<file path="src/rtl/sc_max7219_pkg.sv">
// Shared MAX7219 protocol constants and receiver FSM encoding.
package sc_max7219_pkg;

    localparam int FRAME_BITS = 16;

    localparam logic [3:0] ADDR_NOOP      = 4'h0;
    localparam logic [3:0] ADDR_DIGIT0    = 4'h1;
    localparam logic [3:0] ADDR_DIGIT1    = 4'h2;
    localparam logic [3:0] ADDR_DIGIT2    = 4'h3;
    localparam logic [3:0] ADDR_DIGIT3    = 4'h4;
    localparam logic [3:0] ADDR_DIGIT4    = 4'h5;
    localparam logic [3:0] ADDR_DIGIT5    = 4'h6;
    localparam logic [3:0] ADDR_DIGIT6    = 4'h7;
    localparam logic [3:0] ADDR_DIGIT7    = 4'h8;
    localparam logic [3:0] ADDR_DECODE    = 4'h9;
    localparam logic [3:0] ADDR_INTENSITY = 4'hA;
    localparam logic [3:0] ADDR_SCANLIMIT = 4'hB;
    localparam logic [3:0] ADDR_SHUTDOWN  = 4'hC;
    localparam logic [3:0] ADDR_TEST      = 4'hF;

    typedef enum logic [1:0] {
        ST_WAIT_IDLE = 2'd0,
        ST_IDLE      = 2'd1,
        ST_SHIFT     = 2'd2,
        ST_LATCH     = 2'd3
    } rxState_t;

endpackage

</file>
<file path="src/rtl/sc_sync_edge.sv">
// N-stage synchronizer for one asynchronous pin, with single-cycle rise/fall
// pulses derived from the synchronized level only.
module sc_sync_edge #(
    parameter int STAGES = 2
) (
    input  logic clk,
    input  logic rst,
    input  logic asyncIn,
    output logic syncOut,
    output logic riseOut,
    output logic fallOut
);

    logic [STAGES-1:0] chain_r;
    logic              prev_r;

    // Synchronizer chain plus one delayed copy for edge detection.
    always_ff @(posedge clk or posedge rst) begin
        if (rst) begin
            chain_r <= '0;
            prev_r  <= 1'b0;
        end else begin
            chain_r <= {chain_r[STAGES-2:0], asyncIn};
            prev_r  <= chain_r[STAGES-1];
        end
    end

    assign syncOut = chain_r[STAGES-1];
    assign riseOut = chain_r[STAGES-1] & ~prev_r;
    assign fallOut = ~chain_r[STAGES-1] & prev_r;

endmodule

</file>
<file path="src/rtl/sc_max7219_receiver.sv">
// MAX7219 receive-side mirror: oversamples DIN/CLK/NCS, assembles 16-bit
// frames and decodes them into a shadow copy of the display register file.
module sc_max7219_receiver
    import sc_max7219_pkg::*;
#(
    parameter int SYNC_STAGES = 2,
    parameter int FRAME_BITS  = sc_max7219_pkg::FRAME_BITS
) (
    input  logic       SC_MAX7219RX_CLOCK_50,
    input  logic       SC_MAX7219RX_RESET_InHigh,
    input  logic       SC_MAX7219RX_din_In,
    input  logic       SC_MAX7219RX_ncs_In,
    input  logic       SC_MAX7219RX_sclk_In,
    input  logic [2:0] SC_MAX7219RX_rdAddr_InBUS,
    output logic [7:0] SC_MAX7219RX_rdData_OutBUS,
    output logic [3:0] SC_MAX7219RX_intensity_OutBUS,
    output logic [2:0] SC_MAX7219RX_scanLimit_OutBUS,
    output logic [7:0] SC_MAX7219RX_decodeMode_OutBUS,
    output logic       SC_MAX7219RX_shutdown_OutHigh,
    output logic       SC_MAX7219RX_displayTest_OutHigh,
    output logic       SC_MAX7219RX_wordValid_OutHigh,
    output logic [3:0] SC_MAX7219RX_wordAddr_OutBUS,
    output logic [7:0] SC_MAX7219RX_wordData_OutBUS,
    output logic       SC_MAX7219RX_frameErr_OutHigh,
    output logic       SC_MAX7219RX_dout_Out
);

    localparam int CNT_W = $clog2(FRAME_BITS + 1);
    localparam logic [CNT_W-1:0] CNT_FULL = CNT_W'(FRAME_BITS);

    logic clk;
    logic rst;
    assign clk = SC_MAX7219RX_CLOCK_50;
    assign rst = SC_MAX7219RX_RESET_InHigh;

    logic dinSync_s;
    logic dinRise_s;
    logic dinFall_s;
    logic ncsSync_s;
    logic ncsRise_s;
    logic ncsFall_s;
    logic sclkSync_s;
    logic sclkRise_s;
    logic sclkFall_s;

    sc_sync_edge #(.STAGES(SYNC_STAGES)) uDinSync (
        .clk     (clk),
        .rst     (rst),
        .asyncIn (SC_MAX7219RX_din_In),
        .syncOut (dinSync_s),
        .riseOut (dinRise_s),
        .fallOut (dinFall_s)
    );

    sc_sync_edge #(.STAGES(SYNC_STAGES)) uNcsSync (
        .clk     (clk),
        .rst     (rst),
        .asyncIn (SC_MAX7219RX_ncs_In),
        .syncOut (ncsSync_s),
        .riseOut (ncsRise_s),
        .fallOut (ncsFall_s)
    );

    sc_sync_edge #(.STAGES(SYNC_STAGES)) uSclkSync (
        .clk     (clk),
        .rst     (rst),
        .asyncIn (SC_MAX7219RX_sclk_In),
        .syncOut (sclkSync_s),
        .riseOut (sclkRise_s),
        .fallOut (sclkFall_s)
    );

    rxState_t             state_r;
    logic [FRAME_BITS-1:0] shreg_r;
    logic [CNT_W-1:0]     bitCnt_r;
    logic                 dout_r;
    logic                 wordValid_r;
    logic                 frameErr_r;
    logic [3:0]           wordAddr_r;
    logic [7:0]           wordData_r;
    logic [7:0]           digit_r [0:7];
    logic [7:0]           decodeMode_r;
    logic [3:0]           intensity_r;
    logic [2:0]           scanLimit_r;
    logic                 shutdown_r;
    logic                 displayTest_r;
    logic [7:0]           rdData_r;

    // The shift register always holds the last 16 bits, so longer frames
    // naturally discard their leading bits.
    logic [3:0] frameAddr_s;
    logic [7:0] frameData_s;
    logic [2:0] digitIdx_s;
    assign frameAddr_s = shreg_r[11:8];
    assign frameData_s = shreg_r[7:0];
    assign digitIdx_s  = 3'(frameAddr_s - 4'd1);

    // Frame FSM: capture, validate and decode into the shadow register file.
    always_ff @(posedge clk or posedge rst) begin
        if (rst) begin
            state_r       <= ST_WAIT_IDLE;
            shreg_r       <= '0;
            bitCnt_r      <= '0;
            dout_r        <= 1'b0;
            wordValid_r   <= 1'b0;
            frameErr_r    <= 1'b0;
            wordAddr_r    <= 4'h0;
            wordData_r    <= 8'h00;
            decodeMode_r  <= 8'h00;
            intensity_r   <= 4'h0;
            scanLimit_r   <= 3'd0;
            shutdown_r    <= 1'b1;
            displayTest_r <= 1'b0;
            for (int i = 0; i < 8; i++) begin
                digit_r[i] <= 8'h00;
            end
        end else begin
            wordValid_r <= 1'b0;
            frameErr_r  <= 1'b0;
            case (state_r)
                ST_WAIT_IDLE: begin
                    // Never lock onto a frame already in flight at reset release.
                    if (ncsSync_s) begin
                        state_r <= ST_IDLE;
                    end
                end
                ST_IDLE: begin
                    if (ncsFall_s) begin
                        shreg_r  <= '0;
                        bitCnt_r <= '0;
                        state_r  <= ST_SHIFT;
                    end
                end
                ST_SHIFT: begin
                    if (ncsRise_s) begin
                        state_r <= ST_LATCH;
                    end else if (sclkRise_s) begin
                        shreg_r <= {shreg_r[FRAME_BITS-2:0], dinSync_s};
                        dout_r  <= shreg_r[FRAME_BITS-2];
                        if (bitCnt_r < CNT_FULL) begin
                            bitCnt_r <= bitCnt_r + 1'b1;
                        end
                    end
                end
                ST_LATCH: begin
                    state_r <= ST_IDLE;
                    if (bitCnt_r < CNT_FULL) begin
                        frameErr_r <= 1'b1;
                    end else begin
                        wordValid_r <= 1'b1;
                        wordAddr_r  <= frameAddr_s;
                        wordData_r  <= frameData_s;
                        case (frameAddr_s)
                            ADDR_DIGIT0, ADDR_DIGIT1, ADDR_DIGIT2, ADDR_DIGIT3,
                            ADDR_DIGIT4, ADDR_DIGIT5, ADDR_DIGIT6, ADDR_DIGIT7:
                                digit_r[digitIdx_s] <= frameData_s;
                            ADDR_DECODE:    decodeMode_r  <= frameData_s;
                            ADDR_INTENSITY: intensity_r   <= frameData_s[3:0];
                            ADDR_SCANLIMIT: scanLimit_r   <= frameData_s[2:0];
                            ADDR_SHUTDOWN:  shutdown_r    <= ~frameData_s[0];
                            ADDR_TEST:      displayTest_r <= frameData_s[0];
                            default: ;
                        endcase
                    end
                end
                default: state_r <= ST_WAIT_IDLE;
            endcase
        end
    end

    // Digit readback port; a same-cycle write is seen one cycle later.
    always_ff @(posedge clk or posedge rst) begin
        if (rst) begin
            rdData_r <= 8'h00;
        end else begin
            rdData_r <= digit_r[SC_MAX7219RX_rdAddr_InBUS];
        end
    end

    assign SC_MAX7219RX_rdData_OutBUS       = rdData_r;
    assign SC_MAX7219RX_intensity_OutBUS    = intensity_r;
    assign SC_MAX7219RX_scanLimit_OutBUS    = scanLimit_r;
    assign SC_MAX7219RX_decodeMode_OutBUS   = decodeMode_r;
    assign SC_MAX7219RX_shutdown_OutHigh    = shutdown_r;
    assign SC_MAX7219RX_displayTest_OutHigh = displayTest_r;
    assign SC_MAX7219RX_wordValid_OutHigh   = wordValid_r;
    assign SC_MAX7219RX_wordAddr_OutBUS     = wordAddr_r;
    assign SC_MAX7219RX_wordData_OutBUS     = wordData_r;
    assign SC_MAX7219RX_frameErr_OutHigh    = frameErr_r;
    assign SC_MAX7219RX_dout_Out            = dout_r;

    // Data-pin and clock-fall edges are not needed by the protocol.
    logic unusedEdges_s;
    assign unusedEdges_s = dinRise_s ^ dinFall_s ^ sclkSync_s ^ sclkFall_s;

endmodule
</file>
<file path="config.mk">
export PLATFORM = ihp-sg13g2
export DESIGN_NAME = sc_max7219_receiver
export DESIGN_NICKNAME = d
export VERILOG_FILES = /design/src/rtl/sc_max7219_pkg.sv /design/src/rtl/sc_sync_edge.sv /design/src/rtl/sc_max7219_receiver.sv
export SDC_FILE = /design/constraint.sdc
export NUM_CORES = 1
export LEC_CHECK = 0
export BUFFER_PORTS_ARGS = -buffer_cell sg13g2_buf_2
export CORE_UTILIZATION = 45
export DETAILED_ROUTE_END_ITERATION = 12
export PLACE_DENSITY = 0.73
export SETUP_SLACK_MARGIN = 0.15
export SYNTH_ARGS = -nofsm -noshare
export SYNTH_HDL_FRONTEND = slang
export SYNTH_HIERARCHICAL = 1
export SYNTH_SLANG_ARGS = --single-unit
</file>
<file path="constraint.sdc">
create_clock -name SC_MAX7219RX_CLOCK_50 -period 2.6 [get_ports SC_MAX7219RX_CLOCK_50]
set_input_delay 0.13 -clock SC_MAX7219RX_CLOCK_50 [delete_from_list [all_inputs] [get_ports SC_MAX7219RX_CLOCK_50]]
set_output_delay 0.13 -clock SC_MAX7219RX_CLOCK_50 [all_outputs]
set_load 0.02 [all_outputs]
</file>
==> results of run 1 <==
where the power goes:
part | internal (mW) | switching, mW | total, mW
Sequential | 2.81 | 0.0104 | 2.82
Clock | 1.83 | 0.743 | 2.57
Combinational | 0.0697 | 0.0823 | 0.152
Total | 4.71 | 0.836 | 5.55
state kept, by name (all words and copies together), names as in the netlist, 2 cells and up:
signal,count
SC_MAX7219RX_scanLimit_OutBUS,3
SC_MAX7219RX_wordData_OutBUS,8
SC_MAX7219RX_rdData_OutBUS,8
state_r,2
uSclkSync/chain_r,2
SC_MAX7219RX_wordAddr_OutBUS,4
uDinSync/chain_r,2
bitCnt_r,5
digit_r,64
uNcsSync/chain_r,2
SC_MAX7219RX_decodeMode_OutBUS,8
SC_MAX7219RX_intensity_OutBUS,4
shreg_r,15
area by class of cell:
cell class	count	area [sq um]
fillers	1140	10540
flip-flops and latches	134	6565
multi-input cells	208	3502
clock buffers	49	1504
repair buffers	104	876.4
inverters	11	61.69
clock inverters	6	32.66
repair_timing:
action | 4_1_cts | 5_1_grt
hold endpoints to repair | 3 | 2
hold buffers | 3 | 1
setup endpoints to repair | 0 | 0
layer usage:
metal	up-vias	share of wire (%)	track usage (%)
Metal1	1748	-	-
Metal2	1601	55	16.54
Metal3	16	44	10.70
Metal4	0	0.76	0.1253
Metal5	-	0	0
final timing paths:
kind | start | end | slack (ns) | cells after the start
min in group asynchronous | SC_MAX7219RX_RESET_InHigh | uDinSync/chain_r[0] | 0.39 | 3
max in group asynchronous | SC_MAX7219RX_RESET_InHigh | SC_MAX7219RX_decodeMode_OutBUS[7] | 1.37 | 7
setup / recovery | state_r[1] | digit_r[62] | 1.01 | 3
setup reg to reg | state_r[1] | digit_r[62] | 1.01 | 3
hold reg to reg | uNcsSync/chain_r[0] | uNcsSync/chain_r[1] | 0.19 | 0
hold / removal | SC_MAX7219RX_rdAddr_InBUS[2] | SC_MAX7219RX_rdData_OutBUS[1] | 0.08 | 2
==> results.toml, run 1 <==
[run_status]
status = "complete, but fails checks"
violations = "fanout limit"

[floorplan]
core_sq_um = 23080
num_io_pins = 48
die_area_sq_um = 35460
rows = 40
die-width_um = 188.3
die_y_um = 188.3
tap_cells = 0
initial_core_util_pct = 45.83

[final_layout]
finalInstanceArea_sq_um = 12540
area_growth_pct = 18.58
stdcell_count = 512
finish.utilization_pct = 54.34
layout_commonest_cell = "dfrbpq_1"
final_cell_mix = "134 x dfrbpq_1, 119 x mux2_1, 53 x buf_1"
antenna_cells = 0
layout-drive-gt1-share_pct = 19.53
nets = 516

[clocking]
htree_levels = 5
cts_resized = 0
cts_buffers = 49
clk_latency_ns = 0.38
clk_path_buf_depth = 3
cts_tree = "built"
cts_setup_buffers = 0
cts.sinks = 134
root_buffer = "buf_8"
cts.clk_slew.worst_paths_ns = 0.02

[detailed_routing]
drt-initial-drc-count = 146
avgRoutedWirePerCell_um = 32.82
vias = 3365
dr_wl_metal3_um = 7446
routed_wl_um = 16810
drt_drc_violations_left = 0
wl_metal2_um = 9231
firstDrtPassIters = 4
vias_per_cell = 6.572
drtAntennaViolNets = 0
wl_metal4_um = 128

[worst_setup_path]
worstPathCellList = "nand3b_1 -> nor3_1 -> mux2_1"
path_buf_inv = 0
slowest_delay_ns = 0.62
worstPathArrival_ns = 1.83
path_class = "register to register"
endpoint_kind = "register"
crit_fanout = 8
slowest_stage = "nor3_1"
worst_path_dominant_cell_family = "simple AND/OR/NAND/NOR gates"
critPathLaunchType = "register"
required_ns = 2.84

[sta]
setup_tns_ns = 0
slew_headroom_pct = 72.87
finalSetupViolations = 0
tightestPinTransition_ns = 0.6802
worst_slack_ns = 1.008
final.min_clock_period_ns = 1.592
drv_slew = 0
drv_fanout = 1
fmax_ghz = 0.6281
clock_skew_ns = 0.01536
fin_hold_ws_ns = 0.08076
period_share_pct = 61.24
rsz0062_at_grt = "false"
hold_violations = 0

[logic_synthesis]
ys_warn_count = 6
syn_area_sq_um = 10580
avgSynthCellArea_sq_um = 27.05
syn_inst = 391
syn-num-nets = 399

[place]
place_area_sq_um = 10940
pre_cts_ws_ns = 1.013
dp_cells = 453
hpwl_um = 11460
io_buffers = 47
place.gp.congestion = 0.4798

[global_routing]
grt_max_degree = 17
antenna_found_initial = 0
grt_overflow_total = 0
grt_pass1_wl_um = 26780
first_global_vias = 3799
grt_use_total_pct = 6.678

[power]
finalPower_mw = 5.547
p_per_area_nw_per_um2 = 442.3
leakagePower_nw = 762.7
vdd_drop_max_uv = 3206

[run]
maxCapViolations = 0

[worst_hold_path]
hold_path.class = "input port to register"
No activity file was read; power rests on OpenSTA's default activity.
==> inputs of run 2 (changes only) <==
==> constraint.sdc (replaced) <==
create_clock -name SC_MAX7219RX_CLOCK_50 -period 1.4 [get_ports SC_MAX7219RX_CLOCK_50]
set_input_delay 0.07 -clock SC_MAX7219RX_CLOCK_50 [delete_from_list [all_inputs] [get_ports SC_MAX7219RX_CLOCK_50]]
set_output_delay 0.07 -clock SC_MAX7219RX_CLOCK_50 [all_outputs]
set_load 0.02 [all_outputs]
==> run 2 against run 1 <==
The run still ends with fanout limit unresolved. Via count up 2.4%. Clock skew down 0.0062 ns. Worst setup slack worse by 0.82 ns. Flip-flop and latch count unchanged. Cell area up 1.5%. Combinational power up 91%. Register-to-register slack worse by 0.82 ns. Critical path type unchanged. Largest power group unchanged. Global-route usage down 0.22 points. Sequential share of layout area down 0.80 points. Critical path depth up 1.
==> results.toml, run 2 (synthesis results as in run 1) <==
[sta]
setup_tns_ns = 0
finalSetupViolations = 0
fin_hold_ws_ns = 0.02882
clock_skew_ns = 0.009164
fmax_ghz = 0.8275
hold_violations = 0
drv_slew = 0
drv_fanout = 1
rsz0062_at_grt = "false"
slew_headroom_pct = 89.26
period_share_pct = 86.32
final.min_clock_period_ns = 1.208
tightestPinTransition_ns = 0.2692

[global_routing]
grt_max_degree = 17
antenna_found_initial = 0
grt_pass1_wl_um = 25920
grt_overflow_total = 0
first_global_vias = 3656
grt_use_total_pct = 6.456

[worst_setup_path]
critPathLaunchType = "register"
crit_fanout = 7
path_class = "register to register"
endpoint_kind = "register"
worstPathArrival_ns = 1.45
worstPathCellList = "nand2_1 -> nor3_1 -> buf_2 -> mux2_1"
slowest_stage = "dfrbpq_1"
required_ns = 1.64
slowest_delay_ns = 0.25

[floorplan]
die-width_um = 188.3
num_io_pins = 48
core_sq_um = 23080
initial_core_util_pct = 45.83
tap_cells = 0
die_y_um = 188.3
rows = 40
die_area_sq_um = 35460

[final_layout]
fillCellCount = 1102
final_cell_mix = "134 x dfrbpq_1, 119 x mux2_1, 55 x buf_2, 55 x buf_1, 34 x buf_8"
layout_commonest_cell = "dfrbpq_1"
antenna_cells = 0
top_register = "digit_r"
reg_top3 = "digit_r x64, shreg_r x15"
finalInstanceArea_sq_um = 12740
area_growth_pct = 20.42
layout-drive-gt1-share_pct = 21.78
nets = 532
finish.utilization_pct = 55.18
largest_reg_flops = 64

[power]
p_comb_share_pct = 2.8
intPower_mw = 8.754
switching_power_mw = 1.549
leakagePower_nw = 759.0
p_per_area_nw_per_um2 = 809.0
clockPowerShare_pct = 46.3
switching_share_pct = 15.03
sequentialPowerShare_pct = 50.9
vdd_drop_max_uv = 7972

[clocking]
cts_buffers = 49
clk_path_buf_depth = 3
cts.sinks = 134
cts_tree = "built"
htree_levels = 5
root_buffer = "buf_8"
cts.clk_slew.worst_paths_ns = 0.03
clk_latency_ns = 0.37

[detailed_routing]
drt-initial-drc-count = 116
drtAntennaViolNets = 0
routed_wl_um = 16700
drt_drc_violations_left = 0
firstDrtPassIters = 4
vias_per_cell = 6.527
avgRoutedWirePerCell_um = 31.62
vias = 3446

[run_status]
violations = "fanout limit"
status = "complete, but fails checks"

[place]
io_buffers = 47
place_area_sq_um = 11050
hpwl_um = 11550
place.gp.congestion = 0.4714

[run]
maxCapViolations = 0

[worst_hold_path]
hold_path.class = "input port to register"
-- run 2: changes by cell type in the layout (fill, tap and decap cells not counted), sizes merged --
cell / before / now
buf: 149 / 165
-- run 2: per-stage QoR --
step | power (mW) | worst slack (ns) | instances
floorplan | 5.529 | 0.3922 | 391
finish | 10.30 | 0.1916 | 528
global route | 10.54 | 0.1115 | 528
detailed placement | 5.564 | 0.1423 | 465
global placement | 5.559 | 0.1626 | 465
CTS | 10.33 | 0.1467 | 527
-- run 2: cell type report --
class / count / area (sq um) / share of cell area, %
clock buffers: 49 / 1504 / 11.81
inverters: 11 / 65.32 / 0.5129
multi-input cells: 208 / 3509 / 27.55
clock inverters: 6 / 32.66 / 0.2564
repair buffers: 120 / 1060 / 8.320
flip-flops and latches: 134 / 6565 / 51.55
-- run 2: metal layers --
| metal | global-route usage, % | routed length, um |
|---|---|---|
| Metal3 | 9.978 | 7159 |
| Metal4 | 0 | 172 |
| Metal5 | 0 | 0 |
| Metal2 | 16.59 | 9365 |
-- run 2: path summary, 6_finish.rpt --
| check | depth (start not counted) | end | slack (ns) | startpoint |
|---|---|---|---|---|
| min in group asynchronous | 3 | uDinSync/chain_r[0] | 0.35 | SC_MAX7219RX_RESET_InHigh |
| max in group asynchronous | 5 | digit_r[53] | 0.55 | SC_MAX7219RX_RESET_InHigh |
| setup / recovery | 4 | SC_MAX7219RX_decodeMode_OutBUS[4] | 0.19 | shreg_r[11] |
| hold / removal | 2 | SC_MAX7219RX_rdData_OutBUS[1] | 0.03 | SC_MAX7219RX_rdAddr_InBUS[2] |
| hold reg to reg | 0 | uNcsSync/chain_r[1] | 0.19 | uNcsSync/chain_r[0] |
| setup reg to reg | 4 | SC_MAX7219RX_decodeMode_OutBUS[4] | 0.19 | shreg_r[11] |
-- run 2: critical path: cells and delay by family, from the launching register on --
family / cells / cell delay [ns]
buffers and inverters: 1 / 0.22
muxes: 1 / 0.19
and+or+nand+nor: 2 / 0.42
DFF: 1 / 0.25
-- run 2: timing repair --
item,CTS,global route
endpoints found under the setup margin,6,50
hold buffers,4,0
cloned,0,0
setup buffers,3,1
gates resized for setup,0,8
pin swaps,0,2
hold endpoints to repair,11,0
-- run 2: power groups by stage --
| stage | logic (mW) | clock network (mW) | registers (mW) |
|---|---|---|---|
| detailed placement | 0.281 | 0 | 5.28 |
| floorplan | 0.251 | 0 | 5.28 |
| CTS | 0.290 | 4.80 | 5.24 |
| global placement | 0.277 | 0 | 5.28 |
| finish | 0.290 | 4.77 | 5.24 |
| global route | 0.314 | 4.98 | 5.24 |
==> inputs of run 3 (changes only) <==
--- a/config.mk
+++ b/config.mk
@@ -6,6 +6,7 @@
 export NUM_CORES = 1
 export LEC_CHECK = 0
 export BUFFER_PORTS_ARGS = -buffer_cell sg13g2_buf_2
+export CORE_ASPECT_RATIO = 0.75
 export CORE_UTILIZATION = 45
 export DETAILED_ROUTE_END_ITERATION = 12
 export PLACE_DENSITY = 0.73
==> run 3 against run 2 <==
The run still ends with fanout limit unresolved. Flip-flop and latch count is the same. First-iteration DRC count is 19% higher. Final cell count decreased by 0.38%. Global-route usage is 0.51 points higher. Worst setup slack better by 0.035 ns. Die area increased by 0.31%. Critical endpoint is now SC_MAX7219RX_decodeMode_OutBUS[0]. Largest cell class unchanged. Highest routed layer unchanged.
==> results.toml, run 3 (synthesis results as in run 1) <==
[final_layout]
finish.utilization_pct = 55.97
top_register = "digit_r"
area_growth_pct = 20.14
reg_top3 = "digit_r x64, shreg_r x15"
nets = 530
finalInstanceArea_sq_um = 12710
antenna_cells = 0
layout_commonest_cell = "dfrbpq_1"
layout-drive-gt1-share_pct = 22.62
final_cell_mix = "134 x dfrbpq_1, 119 x mux2_1, 62 x buf_2"
largest_reg_flops = 64

[sta]
fmax_ghz = 0.8520
tightestPinTransition_ns = 0.2554
setup_tns_ns = 0
worst_slack_ns = 0.2263
finalSetupViolations = 0
final.min_clock_period_ns = 1.174
slew_headroom_pct = 89.81
hold_violations = 0
rsz0062_at_grt = "false"
drv_slew = 0
clock_skew_ns = 0.02165
drv_fanout = 1
period_share_pct = 83.83

[global_routing]
grt_overflow_total = 0
first_global_vias = 3817
antenna_found_initial = 0
grt_use_total_pct = 6.963
grt_max_degree = 17
grt_pass1_wl_um = 27860

[floorplan]
tap_cells = 0
die-width_um = 212.0
initial_core_util_pct = 46.59
rows = 34
core_sq_um = 22700
num_io_pins = 48
die_y_um = 167.8
die_area_sq_um = 35570

[worst_setup_path]
worstPathCellList = "buf_1 -> nand2b_1 -> nor3_1 -> buf_1 -> mux2_1"
endpoint_kind = "register"
path_class = "register to register"
required_ns = 1.64
slowest_delay_ns = 0.22
worstPathArrival_ns = 1.42
crit_top_cell = "buf_1"
critPathLaunchType = "register"
crit_fanout = 7
slowest_stage = "dfrbpq_1"

[place]
hpwl_um = 12330
place.gp.congestion = 0.4590
pre_cts_ws_ns = 0.08394
place_area_sq_um = 11030
io_buffers = 47

[run_status]
violations = "fanout limit"
status = "complete, but fails checks"

[detailed_routing]
drt_drc_violations_left = 0
avgRoutedWirePerCell_um = 33.68
wl_metal4_um = 221
vias_per_cell = 6.458
routed_wl_um = 17720
dr_wl_metal3_um = 8595
drtAntennaViolNets = 0
firstDrtPassIters = 4
top_layer_used = "Metal4"
wl_metal2_um = 8901
drt-initial-drc-count = 138
vias = 3397

[run]
maxCapViolations = 0

[power]
leakagePower_nw = 729.8
intPower_mw = 8.765
vdd_drop_max_uv = 11790
switching_share_pct = 15.16
p_per_area_nw_per_um2 = 813.1
p_comb_share_pct = 2.9
sequentialPowerShare_pct = 50.8
clockPowerShare_pct = 46.2
switching_power_mw = 1.566

[clocking]
cts_buffers = 49
cts_tree = "built"
cts.sinks = 134
cts.clk_slew.worst_paths_ns = 0.02
htree_levels = 5
clk_latency_ns = 0.38
clk_path_buf_depth = 3
root_buffer = "buf_8"

[worst_hold_path]
hold_path.class = "input port to register"
[run 3: power by group through the flow]
stage / logic, mW / registers, mW / clock network (mW)
after floorplan: 0.251 / 5.28 / 0
after global routing: 0.326 / 5.25 / 5.03
final: 0.305 / 5.25 / 4.78
after global placement: 0.273 / 5.29 / 0
after CTS: 0.293 / 5.25 / 4.81
after detailed placement: 0.281 / 5.29 / 0
[run 3: worst paths after layout]
| check | endpoint | start | slack, ns | depth (start not counted) |
|---|---|---|---|---|
| min | SC_MAX7219RX_rdData_OutBUS[2] | SC_MAX7219RX_rdAddr_InBUS[1] | 0.07 | 3 |
| min in group asynchronous | uDinSync/chain_r[1] | SC_MAX7219RX_RESET_InHigh | 0.35 | 3 |
| min reg2reg | uDinSync/chain_r[1] | uDinSync/chain_r[0] | 0.19 | 0 |
| max | SC_MAX7219RX_decodeMode_OutBUS[0] | shreg_r[9] | 0.23 | 5 |
| max in group asynchronous | SC_MAX7219RX_decodeMode_OutBUS[5] | SC_MAX7219RX_RESET_InHigh | 0.52 | 5 |
| max reg2reg | SC_MAX7219RX_decodeMode_OutBUS[0] | shreg_r[9] | 0.23 | 5 |
[run 3: metal layers]
| metal | track usage [%] | vias to the layer above |
|---|---|---|
| Metal3 | 12.17 | 38 |
| Metal2 | 16.03 | 1585 |
| Metal1 | - | 1774 |
| Metal5 | 0 | - |
| Metal4 | 0 | 0 |
[run 3: what timing repair did]
item | in CTS | in global routing
endpoints found under the setup margin | 8 | 44
hold endpoints to repair | 8 | 3
hold buffers | 4 | 1
pin swaps | 1 | 2
resized for setup | 1 | 5
setup buffers | 1 | 3
[run 3: layout make-up]
type	count	area [sq um]
timing repair buffer	118	1029
sequential	134	6565
inverter	11	65.32
clock buffer	49	1504
fill	1112	9996
clock inverter	6	32.66
multi-input combinational	208	3511
[run 3: critical path, delay by kind of cell (launching register included)]
family / cells / cell delay, ns
buffers and inverters: 2 / 0.32
flip-flops: 1 / 0.22
multiplexers: 1 / 0.19
AND/OR/NAND/NOR: 2 / 0.31
[run 3: metrics by stage]
step | instances | power [mW] | hold slack (ns)
after detailed placement | 462 | 5.569 | 0.1612
final | 526 | 10.33 | 0.06608
after CTS | 522 | 10.35 | 0.01189
after floorplan | 391 | 5.529 | 0.1022
after global placement | 462 | 5.559 | 0.1612
after global routing | 526 | 10.61 | 0.05467
